File: config.mk
export PLATFORM = ihp-sg13g2
export DESIGN_NAME = item_table_ctrl_flat
export DESIGN_NICKNAME = d
export VERILOG_FILES = /design/src/rtl/item_table_ctrl_if.sv /design/src/rtl/item_table_ctrl.sv /design/src/flat_wrapper.sv
export SDC_FILE = /design/constraint.sdc
export NUM_CORES = 1
export LEC_CHECK = 0
export BUFFER_PORTS_ARGS = -buffer_cell sg13g2_buf_2
export CAP_MARGIN = 30
export CORE_MARGIN = 35
export CORE_UTILIZATION = 55
export CTS_CLUSTER_DIAMETER = 40
export CTS_CLUSTER_SIZE = 8
export DETAILED_ROUTE_END_ITERATION = 8
export PLACE_DENSITY = 0.78
export SETUP_SLACK_MARGIN = 0.5
export SLEW_MARGIN = 20
export SYNTH_ARGS = -nofsm -noshare
export SYNTH_HDL_FRONTEND = slang
export SYNTH_SLANG_ARGS = --single-unit
File: constraint.sdc
create_clock -name i_clk -period 1.79 [get_ports i_clk]
set_input_delay 0.0895 -clock i_clk [delete_from_list [all_inputs] [get_ports i_clk]]
set_output_delay 0.0895 -clock i_clk [all_outputs]
set_load 0.01 [all_outputs]
File: src/rtl/item_table_ctrl_if.sv
`default_nettype none
// +----------------------------------------------------------------------+
// | Module : item_table_ctrl_if                                          |
// | Brief  : Request/response bundle between the command FSM and the     |
// |          item-table sequencing controller.                           |
// | Rev    : 1.0  initial release                                        |
// +----------------------------------------------------------------------+
interface item_table_ctrl_if #(
  parameter int NAME_NUM_BITS = 56,
  parameter int STOCK_BITS    = 8,
  parameter int USER_BITS     = 4,
  parameter int COUNT_BITS    = 4
);
  logic                     i_req;
  logic [1:0]               i_op;
  logic [NAME_NUM_BITS-1:0] i_name;
  logic [STOCK_BITS-1:0]    i_stock;
  logic [USER_BITS-1:0]     i_user;
  logic                     o_busy;
  logic                     o_done;
  logic [2:0]               o_status;
  logic [STOCK_BITS-1:0]    o_stock;
  logic [COUNT_BITS-1:0]    o_count;

  // Command side: issues requests, observes results
  modport master (
    output i_req, i_op, i_name, i_stock, i_user,
    input  o_busy, o_done, o_status, o_stock, o_count
  );

  // Controller side
  modport slave (
    input  i_req, i_op, i_name, i_stock, i_user,
    output o_busy, o_done, o_status, o_stock, o_count
  );
endinterface
`default_nettype wire

File: src/rtl/item_table_ctrl.sv
`default_nettype none
// +----------------------------------------------------------------------+
// | Module : item_table_ctrl                                             |
// | Brief  : Item table (name/stock/owner) with FIND/ADD/DEL/BUY ops.    |
// |          Each op scans all entries one per cycle, then commits.      |
// | Rev    : 1.0  initial release                                        |
// +----------------------------------------------------------------------+
module item_table_ctrl #(
  parameter int MAX_ITEMS            = 8,
  parameter int NAME_NUM_ASCII_CHARS = 7,
  parameter int NAME_NUM_BITS        = NAME_NUM_ASCII_CHARS*8,
  parameter int STOCK_BITS           = 8,
  parameter int USER_BITS            = 4,
  parameter int COUNT_BITS           = 4
) (
  input  logic             i_clk,
  input  logic             i_reset_n,
  item_table_ctrl_if.slave bus
);
  localparam int                IDX_BITS = (MAX_ITEMS > 1) ? $clog2(MAX_ITEMS) : 1;
  localparam logic [IDX_BITS-1:0] LAST_IDX = IDX_BITS'(MAX_ITEMS - 1);

  localparam logic [1:0] OP_FIND = 2'd0;
  localparam logic [1:0] OP_ADD  = 2'd1;
  localparam logic [1:0] OP_DEL  = 2'd2;
  localparam logic [1:0] OP_BUY  = 2'd3;

  localparam logic [2:0] STS_OK        = 3'd0;
  localparam logic [2:0] STS_FULL      = 3'd1;
  localparam logic [2:0] STS_EXISTS    = 3'd2;
  localparam logic [2:0] STS_UNKNOWN   = 3'd3;
  localparam logic [2:0] STS_NOT_OWNER = 3'd4;
  localparam logic [2:0] STS_NO_STOCK  = 3'd5;

  typedef enum logic [1:0] {
    ST_IDLE = 2'd0,
    ST_SCAN = 2'd1,
    ST_EXEC = 2'd2
  } state_t;

  state_t state, state_nxt;

  // Table storage; only the valid bits need a reset value
  logic [MAX_ITEMS-1:0]     valid;
  logic [NAME_NUM_BITS-1:0] name_tab  [MAX_ITEMS];
  logic [STOCK_BITS-1:0]    stock_tab [MAX_ITEMS];
  logic [USER_BITS-1:0]     owner_tab [MAX_ITEMS];

  // Request captured at acceptance so later input changes are ignored
  logic [1:0]               op_q;
  logic [NAME_NUM_BITS-1:0] name_q;
  logic [STOCK_BITS-1:0]    stock_q;
  logic [USER_BITS-1:0]     user_q;

  logic [IDX_BITS-1:0]      idx, match_idx, free_idx;
  logic                     match_found, free_found;

  logic                     done_q;
  logic [2:0]               status_q;
  logic [STOCK_BITS-1:0]    stock_out;
  logic [COUNT_BITS-1:0]    count;

  logic [2:0]               exec_status;
  logic [STOCK_BITS-1:0]    exec_stock, tgt_stock;
  logic                     do_add, do_del, do_buy;

  // State register
  always_ff @(posedge i_clk) begin
    if (!i_reset_n) state <= ST_IDLE;
    else            state <= state_nxt;
  end

  // Next-state: accept while idle, full fixed-length scan, one commit cycle
  always_comb begin
    state_nxt = state;
    case (state)
      ST_IDLE: if (bus.i_req) state_nxt = ST_SCAN;
      ST_SCAN: if (idx == LAST_IDX) state_nxt = ST_EXEC;
      ST_EXEC: state_nxt = ST_IDLE;
      default: state_nxt = ST_IDLE;
    endcase
  end

  // Request capture and scan: first name match, lowest free slot
  always_ff @(posedge i_clk) begin
    if (!i_reset_n) begin
      idx         <= '0;
      match_found <= 1'b0;
      free_found  <= 1'b0;
      match_idx   <= '0;
      free_idx    <= '0;
      op_q        <= OP_FIND;
      name_q      <= '0;
      stock_q     <= '0;
      user_q      <= '0;
    end else if (state == ST_IDLE) begin
      if (bus.i_req) begin
        op_q        <= bus.i_op;
        name_q      <= bus.i_name;
        stock_q     <= bus.i_stock;
        user_q      <= bus.i_user;
        idx         <= '0;
        match_found <= 1'b0;
        free_found  <= 1'b0;
      end
    end else if (state == ST_SCAN) begin
      if (valid[idx] && (name_tab[idx] == name_q) && !match_found) begin
        match_found <= 1'b1;
        match_idx   <= idx;
      end
      if (!valid[idx] && !free_found) begin
        free_found <= 1'b1;
        free_idx   <= idx;
      end
      idx <= idx + IDX_BITS'(1);
    end
  end

  // Commit decision from the scan result, in each op's priority order
  always_comb begin
    exec_status = STS_OK;
    exec_stock  = '0;
    do_add      = 1'b0;
    do_del      = 1'b0;
    do_buy      = 1'b0;
    tgt_stock   = stock_tab[match_idx];
    case (op_q)
      OP_FIND: begin
        if (match_found) exec_stock  = tgt_stock;
        else             exec_status = STS_UNKNOWN;
      end
      OP_ADD: begin
        if (match_found)      exec_status = STS_EXISTS;
        else if (!free_found) exec_status = STS_FULL;
        else begin
          do_add     = 1'b1;
          exec_stock = stock_q;
        end
      end
      OP_DEL: begin
        if (!match_found) exec_status = STS_UNKNOWN;
        else if ((owner_tab[match_idx] != user_q) && (user_q != '0)) begin
          exec_status = STS_NOT_OWNER;
          exec_stock  = tgt_stock;
        end else begin
          do_del = 1'b1;
        end
      end
      OP_BUY: begin
        if (!match_found) exec_status = STS_UNKNOWN;
        else if (tgt_stock == '0) exec_status = STS_NO_STOCK;
        else begin
          do_buy     = 1'b1;
          exec_stock = tgt_stock - STOCK_BITS'(1);
        end
      end
      default: exec_status = STS_OK;
    endcase
  end

  // Valid bits: set on ADD, cleared on DEL, all cleared by reset
  always_ff @(posedge i_clk) begin
    if (!i_reset_n) begin
      valid <= '0;
    end else if (state == ST_EXEC) begin
      if (do_add) valid[free_idx]  <= 1'b1;
      if (do_del) valid[match_idx] <= 1'b0;
    end
  end

  // Entry payload writes; gated by reset so an aborted op leaves no trace
  always_ff @(posedge i_clk) begin
    if (i_reset_n && (state == ST_EXEC)) begin
      if (do_add) begin
        name_tab[free_idx]  <= name_q;
        stock_tab[free_idx] <= stock_q;
        owner_tab[free_idx] <= user_q;
      end
      if (do_buy) stock_tab[match_idx] <= exec_stock;
    end
  end

  // Result registers: held until the next commit
  always_ff @(posedge i_clk) begin
    if (!i_reset_n) begin
      done_q    <= 1'b0;
      status_q  <= STS_OK;
      stock_out <= '0;
      count     <= '0;
    end else begin
      done_q <= (state == ST_EXEC);
      if (state == ST_EXEC) begin
        status_q  <= exec_status;
        stock_out <= exec_stock;
        if (do_add) count <= count + COUNT_BITS'(1);
        if (do_del) count <= count - COUNT_BITS'(1);
      end
    end
  end

  assign bus.o_busy   = (state != ST_IDLE);
  assign bus.o_done   = done_q;
  assign bus.o_status = status_q;
  assign bus.o_stock  = stock_out;
  assign bus.o_count  = count;

endmodule
`default_nettype wire

File: src/flat_wrapper.sv
// flat-port wrapper written by rule: the top's interface ports become plain ports
module item_table_ctrl_flat 
#(
  parameter int MAX_ITEMS            = 8,
  parameter int NAME_NUM_ASCII_CHARS = 7,
  parameter int NAME_NUM_BITS        = NAME_NUM_ASCII_CHARS*8,
  parameter int STOCK_BITS           = 8,
  parameter int USER_BITS            = 4,
  parameter int COUNT_BITS           = 4
)
  (i_clk, i_reset_n, bus_i_req, bus_i_op, bus_i_name, bus_i_stock, bus_i_user, bus_o_busy, bus_o_done, bus_o_status, bus_o_stock, bus_o_count);
  item_table_ctrl_if #(.NAME_NUM_BITS(NAME_NUM_BITS), .STOCK_BITS(STOCK_BITS), .USER_BITS(USER_BITS), .COUNT_BITS(COUNT_BITS)) bus_i ();
  input  logic i_clk;
  input  logic i_reset_n;
  input wire logic [$bits(bus_i.i_req)-1:0] bus_i_req;
  input wire logic [$bits(bus_i.i_op)-1:0] bus_i_op;
  input wire logic [$bits(bus_i.i_name)-1:0] bus_i_name;
  input wire logic [$bits(bus_i.i_stock)-1:0] bus_i_stock;
  input wire logic [$bits(bus_i.i_user)-1:0] bus_i_user;
  output wire logic [$bits(bus_i.o_busy)-1:0] bus_o_busy;
  output wire logic [$bits(bus_i.o_done)-1:0] bus_o_done;
  output wire logic [$bits(bus_i.o_status)-1:0] bus_o_status;
  output wire logic [$bits(bus_i.o_stock)-1:0] bus_o_stock;
  output wire logic [$bits(bus_i.o_count)-1:0] bus_o_count;
  assign bus_i.i_req = bus_i_req;
  assign bus_i.i_op = bus_i_op;
  assign bus_i.i_name = bus_i_name;
  assign bus_i.i_stock = bus_i_stock;
  assign bus_i.i_user = bus_i_user;
  assign bus_o_busy = bus_i.o_busy;
  assign bus_o_done = bus_i.o_done;
  assign bus_o_status = bus_i.o_status;
  assign bus_o_stock = bus_i.o_stock;
  assign bus_o_count = bus_i.o_count;
  item_table_ctrl #(.MAX_ITEMS(MAX_ITEMS), .NAME_NUM_ASCII_CHARS(NAME_NUM_ASCII_CHARS), .NAME_NUM_BITS(NAME_NUM_BITS), .STOCK_BITS(STOCK_BITS), .USER_BITS(USER_BITS), .COUNT_BITS(COUNT_BITS)) u_core (.i_clk(i_clk), .i_reset_n(i_reset_n), .bus(bus_i));
endmodule
==> results of run 1 <==
## routing by layer
| layer | wire length [um] | GRT usage [%] |
|---|---|---|
| Metal2 | 77360 | 25.89 |
| Metal3 | 52460 | 14.26 |
| Metal4 | 12360 | 0.5932 |
| Metal5 | 156 | 0 |
## layout make-up
class / instances / area [um^2]
fill: 2875 / 21240
tie: 657 / 4768
clock inverter: 62 / 433.6
clock buffer: 199 / 8613
sequential: 657 / 32200
timing repair buffer: 739 / 12540
multi-input combinational: 1343 / 22650
inverter: 20 / 123.4
## through the flow
step	cell area [um^2]	hold WS (ns)	worst slack [ns]	instances
after CTS	78420	0.0004740	-0.4011	3598
after global placement	65120	0.2721	-0.5000	3193
final	81330	0.03164	-0.5819	3677
after global routing	81330	-0.008390	-0.6723	3677
after detailed placement	65120	0.2780	-0.4901	3193
after floorplan	62720	0.2568	0.1304	2927
## timing repair
| action | in CTS | in global routing |
|---|---|---|
| pin swaps | 47 | 42 |
| endpoints found under the setup margin | 595 | 607 |
| cloned | 0 | 0 |
| endpoints found under the hold margin | 71 | 0 |
| hold buffers | 71 | 0 |
| gates resized for setup | 250 | 222 |
| setup buffers | 73 | 79 |
## worst max-delay path by stage
stage | start | end | slack, ns | depth (start not counted)
floorplan | register | u_core.stock_tab[2][0] | 0.13 | 13
global placement | register | u_core.match_idx[2] | -0.50 | 12
detailed placement | register | register | -0.49 | 12
CTS | register | register | -0.40 | 12
global route | register | u_core.match_idx[0] | -0.67 | 12
finish | register | register | -0.58 | 13
## worst reg2reg max path, stage delays in order (launching register included)
cell and delay [ns]:
dfrbpq_2 0.23, buf_2 0.10, buf_8 0.09, buf_2 0.09, buf_2 0.15, mux4_1 0.28, mux2_1 0.14, xnor2_1 0.16
nand4_1 0.21, nor2_2 0.16, nand4_1 0.22, buf_4 0.14, o21ai_1 0.16, a21oi_1 0.13
## power by group
group	total, mW	switching (mW)	internal [mW]
sequential	20.1	0.0916	20.0
combinational	1.45	0.757	0.688
clock	21.9	6.31	15.5
## cell usage after synthesis
cell type,instances
buf_1,120
and4_1,4
buf_2,71
a21oi_1,45
o21ai_1,78
mux4_1,116
inv_1,19
nor2_1,39
xor2_1,4
nor4_1,7
mux2_1,707
nor2_2,1
nor3_1,13
a22oi_1,10
or2_1,6
nor2b_1,19
dfrbpq_1,657
a21oi_2,7
buf_4,20
a21o_1,9
nand3b_1,2
nand3_1,15
and3_1,2
nand4_1,17
buf_8,35
and2_1,88
nor4_2,1
nand2_1,69
nand2b_1,12
tiehi,1
or3_1,1
xnor2_1,57
a221oi_1,10
buf_16,4
or4_1,2
nor3_2,2
inv_2,1
## kinds of logic after synthesis
group | after synthesis
compound gates | 159
xor+xnor | 61
buf+inv | 270
flops | 657
mux | 823
other cells | 1
simple gates | 300
## sequential cells by signal, summed over array words and instances (netlist names), named ones only
signal / count
u_core.name_q: 56
u_core.idx: 3
u_core.free_idx: 3
u_core.bus.o_status: 3
u_core.stock_tab: 64
u_core.op_q: 2
u_core.free_found: 1
u_core.bus.o_stock: 8
u_core.bus.o_done: 1
u_core.owner_tab: 32
u_core.match_found: 1
u_core.name_tab: 448
u_core.user_q: 4
u_core.match_idx: 3
u_core.stock_q: 8
u_core.valid: 8
u_core.bus.o_count: 4
u_core.state: 2
==> impl_metrics.ini, run 1 <==
[setup_path]
path_max_fanout = 4
cpMostUsedCell = buf_2
critPathBufInv = 5
worstPathArrival_ns = 2.64
cp.required_ns = 2.06
rr_worst_depth = 13
cp_slowest_cell = mux4_1
critical_path_class = register to register
cp_cell_sequence = buf_2 -> buf_8 -> buf_2 -> buf_2 -> mux4_1 -> mux2_1 -> xnor2_1 -> nand4_1 -> nor2_2 -> nand4_1 -> buf_4 -> o21ai_1 -> a21oi_1
start_kind = register
path_delay_family = simple AND/OR/NAND/NOR gates
r2r_setup_slack_ns = -0.58
cpPeakStageDelay_ns = 0.28
endpoint_kind = register

[sta]
period_share_pct = 132.5
rsz0062_at_grt = yes
drv_fanout = 1
finalSetupViolCount = 93
slew_headroom_pct = 87.43
timing.final.ws_setup_ns = -0.5819
final.setup_skew_ns = 0.01746
final.min_clock_period_ns = 2.372
worstMarginPinSlew_ns = 0.3151
timing.final.max_slew_violations = 0
setup_tns_ns = -23.51
hold_viol_final = 0
fmax_mhz = 421.6

[global_routing]
grt_pass1_vias = 23061
grt_pass1_wl_um = 179500
grt_max_degree = 17
grt.total_usage_pct = 9.887
grt_antenna_before_repair = 0
grt_overflow_total = 0

[route]
dr_total_vias = 23779
wl_per_cell_um = 38.71
detail_route.iter0.violations = 2042
antenna_left = 0
viasPerCell = 6.467
drc_errors = 0
firstDrtPassIters = 5
routed_wl_um = 142300

[die]
pin_count = 90
core_um2 = 102600
rows = 84
die_x_um = 393.3
dieArea_um2 = 154700
start_util_pct = 56.04
taps = 0
die_h_um = 393.3

[synthesis]
synth_area_leaders = dfrbpq_1, mux2_1, mux4_1
synth-xor-area-share_pct = 1.540
synthMuxAreaShare_pct = 30.00
yosysSeqAreaShare_pct = 55.99
synth_compound_gate_area_share_pct = 2.758
netlist_instances = 2271
synth_cell_types = 37
postSynthAreaPerCell_um2 = 25.31
synth_top_area_share_pct = 55.99
synth_seq_cells = 657
synth_warnings = 1
synth_comb_area_leader = multiplexers
synthSimpleGateAreaFrac_pct = 4.608
synth_area_um2 = 57480
synth_top_cell_by_area = dfrbpq_1

[power_and_ir_drop]
power_leakage_nw = 2284
powerDensity_nw_per_um2 = 533.9
total_power_mw = 43.42
ir_worst_vdd_mv = 10.83

[worst_hold_path]
min_to = u_core.bus.o_count[3]
hold_class = primary input to register
holdPathStages = 3
min_from = i_reset_n

[cells_and_area]
final_core_util_pct = 79.29
drive_above_1_share_pct = 19.45
syn2layout_area_growth_pct = 41.49
final_cell_mix = mux2_1, tiehi, dfrbpq_1
antenna_cells = 0
layout_commonest_cell = mux2_1
nets = 3667

[placement]
port_buffers = 89
dpl.hpwl_um = 78720
place_congestion = 0.4854

[clock_network]
htreeDepth = 5
path_clk_slew_ns = 0.02
root_buffer = buf_16
clk_latency_ns = 0.41
cts_tree = done
clockBufferDepth = 4
cts_buffers = 176
cts.sinks = 657

[outcome]
violations = fanout limit, setup timing
status = finished, violations left

[job]
drv_cap = 0
Note: power is estimated with default switching activity, not from simulation.
==> run 2: changes to the inputs <==
RECOVER_POWER = 50   (was unset)
==> run 2 against run 1 <==
Compared with the run above:
- largest power group unchanged
- maximum frequency rose by 1.2%
- register-to-register slack improved by 0.03 ns
- sequential power barely moved
- critical path type unchanged
- worst setup slack improved by 0.028 ns
- the run still ends with fanout limit, setup timing unresolved
==> impl_metrics.ini, run 2 (synthesis results as in run 1) <==
[outcome]
status = finished, violations left
violations = fanout limit, setup timing

[route]
wl_per_cell_um = 38.73
routed_wl_um = 142400
antenna_left = 0
wl_metal2_um = 76910
firstDrtPassIters = 5
wl_metal3_um = 52560
dr_total_vias = 23937
detail_route.iter0.violations = 1921
viasPerCell = 6.510
drc_errors = 0
wl_metal4_um = 12710

[power_and_ir_drop]
power_leakage_nw = 2300
p_sw_share_pct = 16.47
comb_power_share_pct = 3.3
power.clock.fraction_pct = 50.3
powerDensity_nw_per_um2 = 539.0
ir_worst_vdd_mv = 10.83
switchingPower_mw = 7.150
intPower_mw = 36.26
seqPwrFrac_pct = 46.4

[clock_network]
htreeDepth = 5
cts_buffers = 176
path_clk_slew_ns = 0.02
clk_latency_ns = 0.41
clockBufferDepth = 4
root_buffer = buf_16
cts_tree = done
cts.sinks = 657

[die]
die_h_um = 393.3
start_util_pct = 56.04
core_um2 = 102600
die_x_um = 393.3
pin_count = 90
taps = 0
dieArea_um2 = 154700
rows = 84

[worst_hold_path]
min_to = u_core.bus.o_count[3]
min_from = i_reset_n
holdPathStages = 3
hold_class = primary input to register

[sta]
worstMarginPinSlew_ns = 0.3967
period_share_pct = 130.9
hold_slack_ns = 0.08981
rsz0062_at_grt = yes
final.min_clock_period_ns = 2.343
timing.final.ws_setup_ns = -0.5535
drv_fanout = 1
timing.final.max_slew_violations = 0
slew_headroom_pct = 84.18
hold_viol_final = 0
finalSetupViolCount = 346
final.setup_skew_ns = 0.01749
fmax_mhz = 426.7

[cells_and_area]
largest_register = u_core.name_tab
largest_registers = u_core.name_tab x448, u_core.stock_tab x64, u_core.name_q x56
layout_commonest_cell = mux2_1
syn2layout_area_growth_pct = 40.11
multiInputGateArea_um2 = 22620
final_cell_mix = mux2_1, tiehi, dfrbpq_1
final_cells = 3677
antenna_cells = 0
regArea_um2 = 32200
fill_cells = 2992
drive_above_1_share_pct = 18.17
largest_register_ffs = 448
nets = 3667

[global_routing]
grt_max_degree = 17
grt_pass1_wl_um = 179500
grt.total_usage_pct = 9.887
grt_pass1_vias = 23061
grt_antenna_before_repair = 0
grt_overflow_total = 0

[setup_path]
worstPathArrival_ns = 2.61
r2r_setup_slack_ns = -0.55
path_max_fanout = 4
endpoint_kind = register
critical_path_class = register to register
cp_slowest_cell = mux4_1
rr_worst_depth = 13
cpMostUsedCell = buf_2
critPathBufInv = 5
cpPeakStageDelay_ns = 0.28
cp.required_ns = 2.06
cp_cell_sequence = buf_2 -> buf_8 -> buf_2 -> buf_2 -> mux4_1 -> mux2_1 -> xnor2_1 -> nand4_1 -> nor2_2 -> nand4_1 -> buf_4 -> o21ai_1 -> a21oi_1
start_kind = register
path_delay_family = simple AND/OR/NAND/NOR gates

[placement]
place_congestion = 0.4854
port_buffers = 89
dpl.hpwl_um = 78720
pre_cts_slack_ns = -0.4901
place_inst = 3193

[job]
drv_cap = 0
[run 2: cell types whose count changed in the layout (fill, tap and decap cells not counted), moves of 9 or more]
cell    before  now
buf_2      158  145
buf_8      121  112
buf_1      274  313
buf_16     297  282
[run 2: repair_timing]
item / 4_1_cts / 5_1_grt
setup buffers: 73 / 79
hold buffers: 71 / 0
endpoints found under the setup margin: 595 / 607
endpoints found under the hold margin: 71 / 0
resized for setup: 250 / 222
cloned: 0 / 0
pin swaps: 47 / 42
[run 2: worst max-delay path by stage]
stage / endpoint / slack, ns / depth (start not counted)
floorplan: u_core.stock_tab[2][0] / 0.13 / 13
global placement: u_core.match_idx[2] / -0.50 / 12
detailed placement: register / -0.49 / 12
CTS: register / -0.40 / 12
global route: u_core.match_idx[0] / -0.67 / 12
finish: register / -0.55 / 13
[run 2: per-stage QoR]
step                      power [mW]  utilization, %  TNS (ns)  instance area (um^2)
final                          43.41           78.52    -36.73                 80540
after global routing           44.14           78.52    -64.42                 80540
after CTS                      42.94           76.45    -7.160                 78420
after detailed placement       21.44           63.49    -13.88                 65120
after global placement         21.42           63.49    -11.94                 65120
after floorplan                21.10               -         0                 62720
[run 2: worst reg2reg max path: cells and delay by family (launching register included)]
family	cells	stage delay, ns
AO/OA/AOI/OAI	2	0.27
XOR/XNOR	1	0.16
buffers and inverters	5	0.57
flip-flops	1	0.22
multiplexers	2	0.42
AND/OR/NAND/NOR	3	0.58
[run 2: cell type report]
cell class,instances,area share (%)
Tie cell,657,5.920
Clock buffer,199,10.69
Timing Repair Buffer,739,14.63
Clock inverter,62,0.5384
Sequential cell,657,39.98
Multi-Input combinational cell,1343,28.08
Inverter,20,0.1509
[run 2: per-layer routing]
layer / part of all wire [%] / vias up / track usage (%)
Metal1: - / 10882 / -
Metal4: 8.9 / 37 / 0.5932
Metal3: 37 / 1413 / 14.26
Metal2: 54 / 11605 / 25.89
Metal5: 0.15 / - / 0
[run 2: power groups by stage]
stage          clock network [mW]  registers [mW]  logic, mW
2_1_floorplan                   0            20.2      0.907
3_3_place_gp                    0            20.3       1.16
3_5_place_dp                    0            20.3       1.17
4_1_cts                      21.5            20.1       1.30
5_1_grt                      22.5            20.1       1.54
6_report                     21.8            20.1       1.44
==> run 3: changes to the inputs <==
CTS_BUF_LIST = sg13g2_buf_4 sg13g2_buf_8   (was unset)
==> run 3 against run 2 <==
Compared with the run above:
- the flow still finishes with violations (fanout limit, setup timing)
- sequential cell count stayed put
- maximum frequency up 0.39%
- clock power is 40% lower
- cell count fell by 0.54%
- first-iteration DRC count fell by 17%
- combinational power is 3% lower
- clock skew up 0.0070 ns
- clock-buffer cell count shrank 3
- wire length is 12% lower
- global-route usage shrank 0.56 points
==> impl_metrics.ini, run 3 (synthesis results as in run 1) <==
[route]
dr_total_vias = 22444
viasPerCell = 6.137
wl_per_cell_um = 34.33
antenna_left = 0
top_layer_used = Metal5
wl_metal2_um = 69350
wl_metal3_um = 48650
firstDrtPassIters = 5
routed_wl_um = 125600
detail_route.iter0.violations = 1591
wl_metal4_um = 7493
drc_errors = 0

[sta]
slew_headroom_pct = 82.64
period_share_pct = 130.4
finalSetupViolCount = 93
drv_fanout = 1
timing.final.ws_setup_ns = -0.5444
timing.final.max_slew_violations = 0
final.min_clock_period_ns = 2.334
setup_tns_ns = -18.76
final.setup_skew_ns = 0.02447
worstMarginPinSlew_ns = 0.4353
fmax_mhz = 428.4
hold_viol_final = 0
rsz0062_at_grt = yes

[cells_and_area]
syn2layout_area_growth_pct = 31.15
fill_cells = 3648
final_core_util_pct = 73.50
largest_register_ffs = 448
largest_register = u_core.name_tab
drive_above_1_share_pct = 17.47
antenna_cells = 0
final_cell_mix = mux2_1, tiehi, dfrbpq_1
largest_registers = u_core.name_tab x448, u_core.stock_tab x64, u_core.name_q x56
nets = 3647
layout_commonest_cell = mux2_1

[setup_path]
cp.required_ns = 2.11
start_kind = register
endpoint_kind = register
path_depth = 14
r2r_setup_slack_ns = -0.54
cp_cell_sequence = buf_2 -> buf_8 -> buf_8 -> buf_2 -> mux2_1 -> mux4_1 -> xnor2_1 -> buf_2 -> nand4_1 -> nor3_2 -> nand4_1 -> buf_4 -> o21ai_1 -> a21oi_1
worstPathArrival_ns = 2.65
path_max_fanout = 6
cp_slowest_cell = mux4_1
rr_worst_depth = 14
cpMostUsedCell = buf_2
cpPeakStageDelay_ns = 0.21
critical_path_class = register to register
critPathBufInv = 6
path_delay_family = buffers and inverters

[clock_network]
clockBufferDepth = 4
path_clk_slew_ns = 0.03
cts_tree = done
cts.sinks = 657
cts_buffers = 176
clk_latency_ns = 0.46
htreeDepth = 5
root_buffer = buf_8

[global_routing]
grt_pass1_vias = 22665
grt_overflow_total = 0
grt.total_usage_pct = 9.330
grt_pass1_wl_um = 170300
grt_antenna_before_repair = 0
grt_max_degree = 17

[power_and_ir_drop]
total_power_mw = 34.55
power_leakage_nw = 2411
ir_worst_vdd_mv = 15.69
powerDensity_nw_per_um2 = 458.3

[outcome]
violations = fanout limit, setup timing
status = finished, violations left

[placement]
port_buffers = 89
dpl.hpwl_um = 78720
place_congestion = 0.4854

[die]
dieArea_um2 = 154700
die_x_um = 393.3
taps = 0
rows = 84
die_h_um = 393.3
pin_count = 90
core_um2 = 102600
start_util_pct = 56.04

[job]
drv_cap = 0

[worst_hold_path]
hold_class = primary input to register
run 3: cell type report:
cell class | count | area, um^2 | area share (%)
clock buffer | 196 | 4623 | 6.132
inverter | 20 | 128.8 | 0.1709
tie | 657 | 4768 | 6.325
clock inverter | 65 | 466.3 | 0.6185
multi-input combinational | 1343 | 22610 | 29.99
sequential | 657 | 32200 | 42.71
timing repair buffer | 719 | 10590 | 14.05
run 3: timing repair:
| action | in CTS | in global routing |
|---|---|---|
| hold endpoints to repair | 75 | 0 |
| endpoints found under the setup margin | 595 | 607 |
| pin swaps | 39 | 26 |
| hold buffers | 73 | 0 |
| resized for setup | 284 | 160 |
| setup buffers | 81 | 49 |
run 3: worst min path at each step:
| stage | startpoint | to | slack, ns | depth (start not counted) |
|---|---|---|---|---|
| finish | i_reset_n | u_core.user_q[1] | 0.13 | 3 |
| global route | i_reset_n | u_core.user_q[1] | 0.1 | 3 |
| CTS | i_reset_n | u_core.user_q[1] | 0.05 | 3 |
| detailed placement | u_core.stock_tab[1][3] | u_core.stock_tab[1][3] | 0.28 | 2 |
| global placement | u_core.stock_tab[5][4] | u_core.stock_tab[5][4] | 0.27 | 2 |
| floorplan | u_core.bus.o_done | bus_o_done | 0.26 | 0 |
run 3: tightest hold or removal path: stages:
cell and delay, ns:
buf_1 0.11, buf_1 0.22, and2_1 0.12
run 3: metrics by stage:
step | cell area (um^2) | instances | hold WS [ns] | setup WS [ns]
after floorplan | 62720 | 2927 | 0.2568 | 0.1304
after global placement | 65120 | 3193 | 0.2721 | -0.5000
after detailed placement | 65120 | 3193 | 0.2780 | -0.4901
after CTS | 75090 | 3608 | 0.05203 | -0.3740
after global routing | 75390 | 3657 | 0.09734 | -0.5879
final | 75390 | 3657 | 0.1318 | -0.5444
run 3: layer usage:
| metal | GRT usage, % | up-vias |
|---|---|---|
| Metal1 | - | 10832 |
| Metal2 | 24.06 | 10704 |
| Metal3 | 13.88 | 896 |
| Metal4 | 0.4098 | 12 |
| Metal5 | 0 | - |
run 3: report_power, final:
part	internal [mW]	switching, mW
Combinational	0.689	0.708
Clock	8.22	4.85
Sequential	20.0	0.0882
Total	28.9	5.64
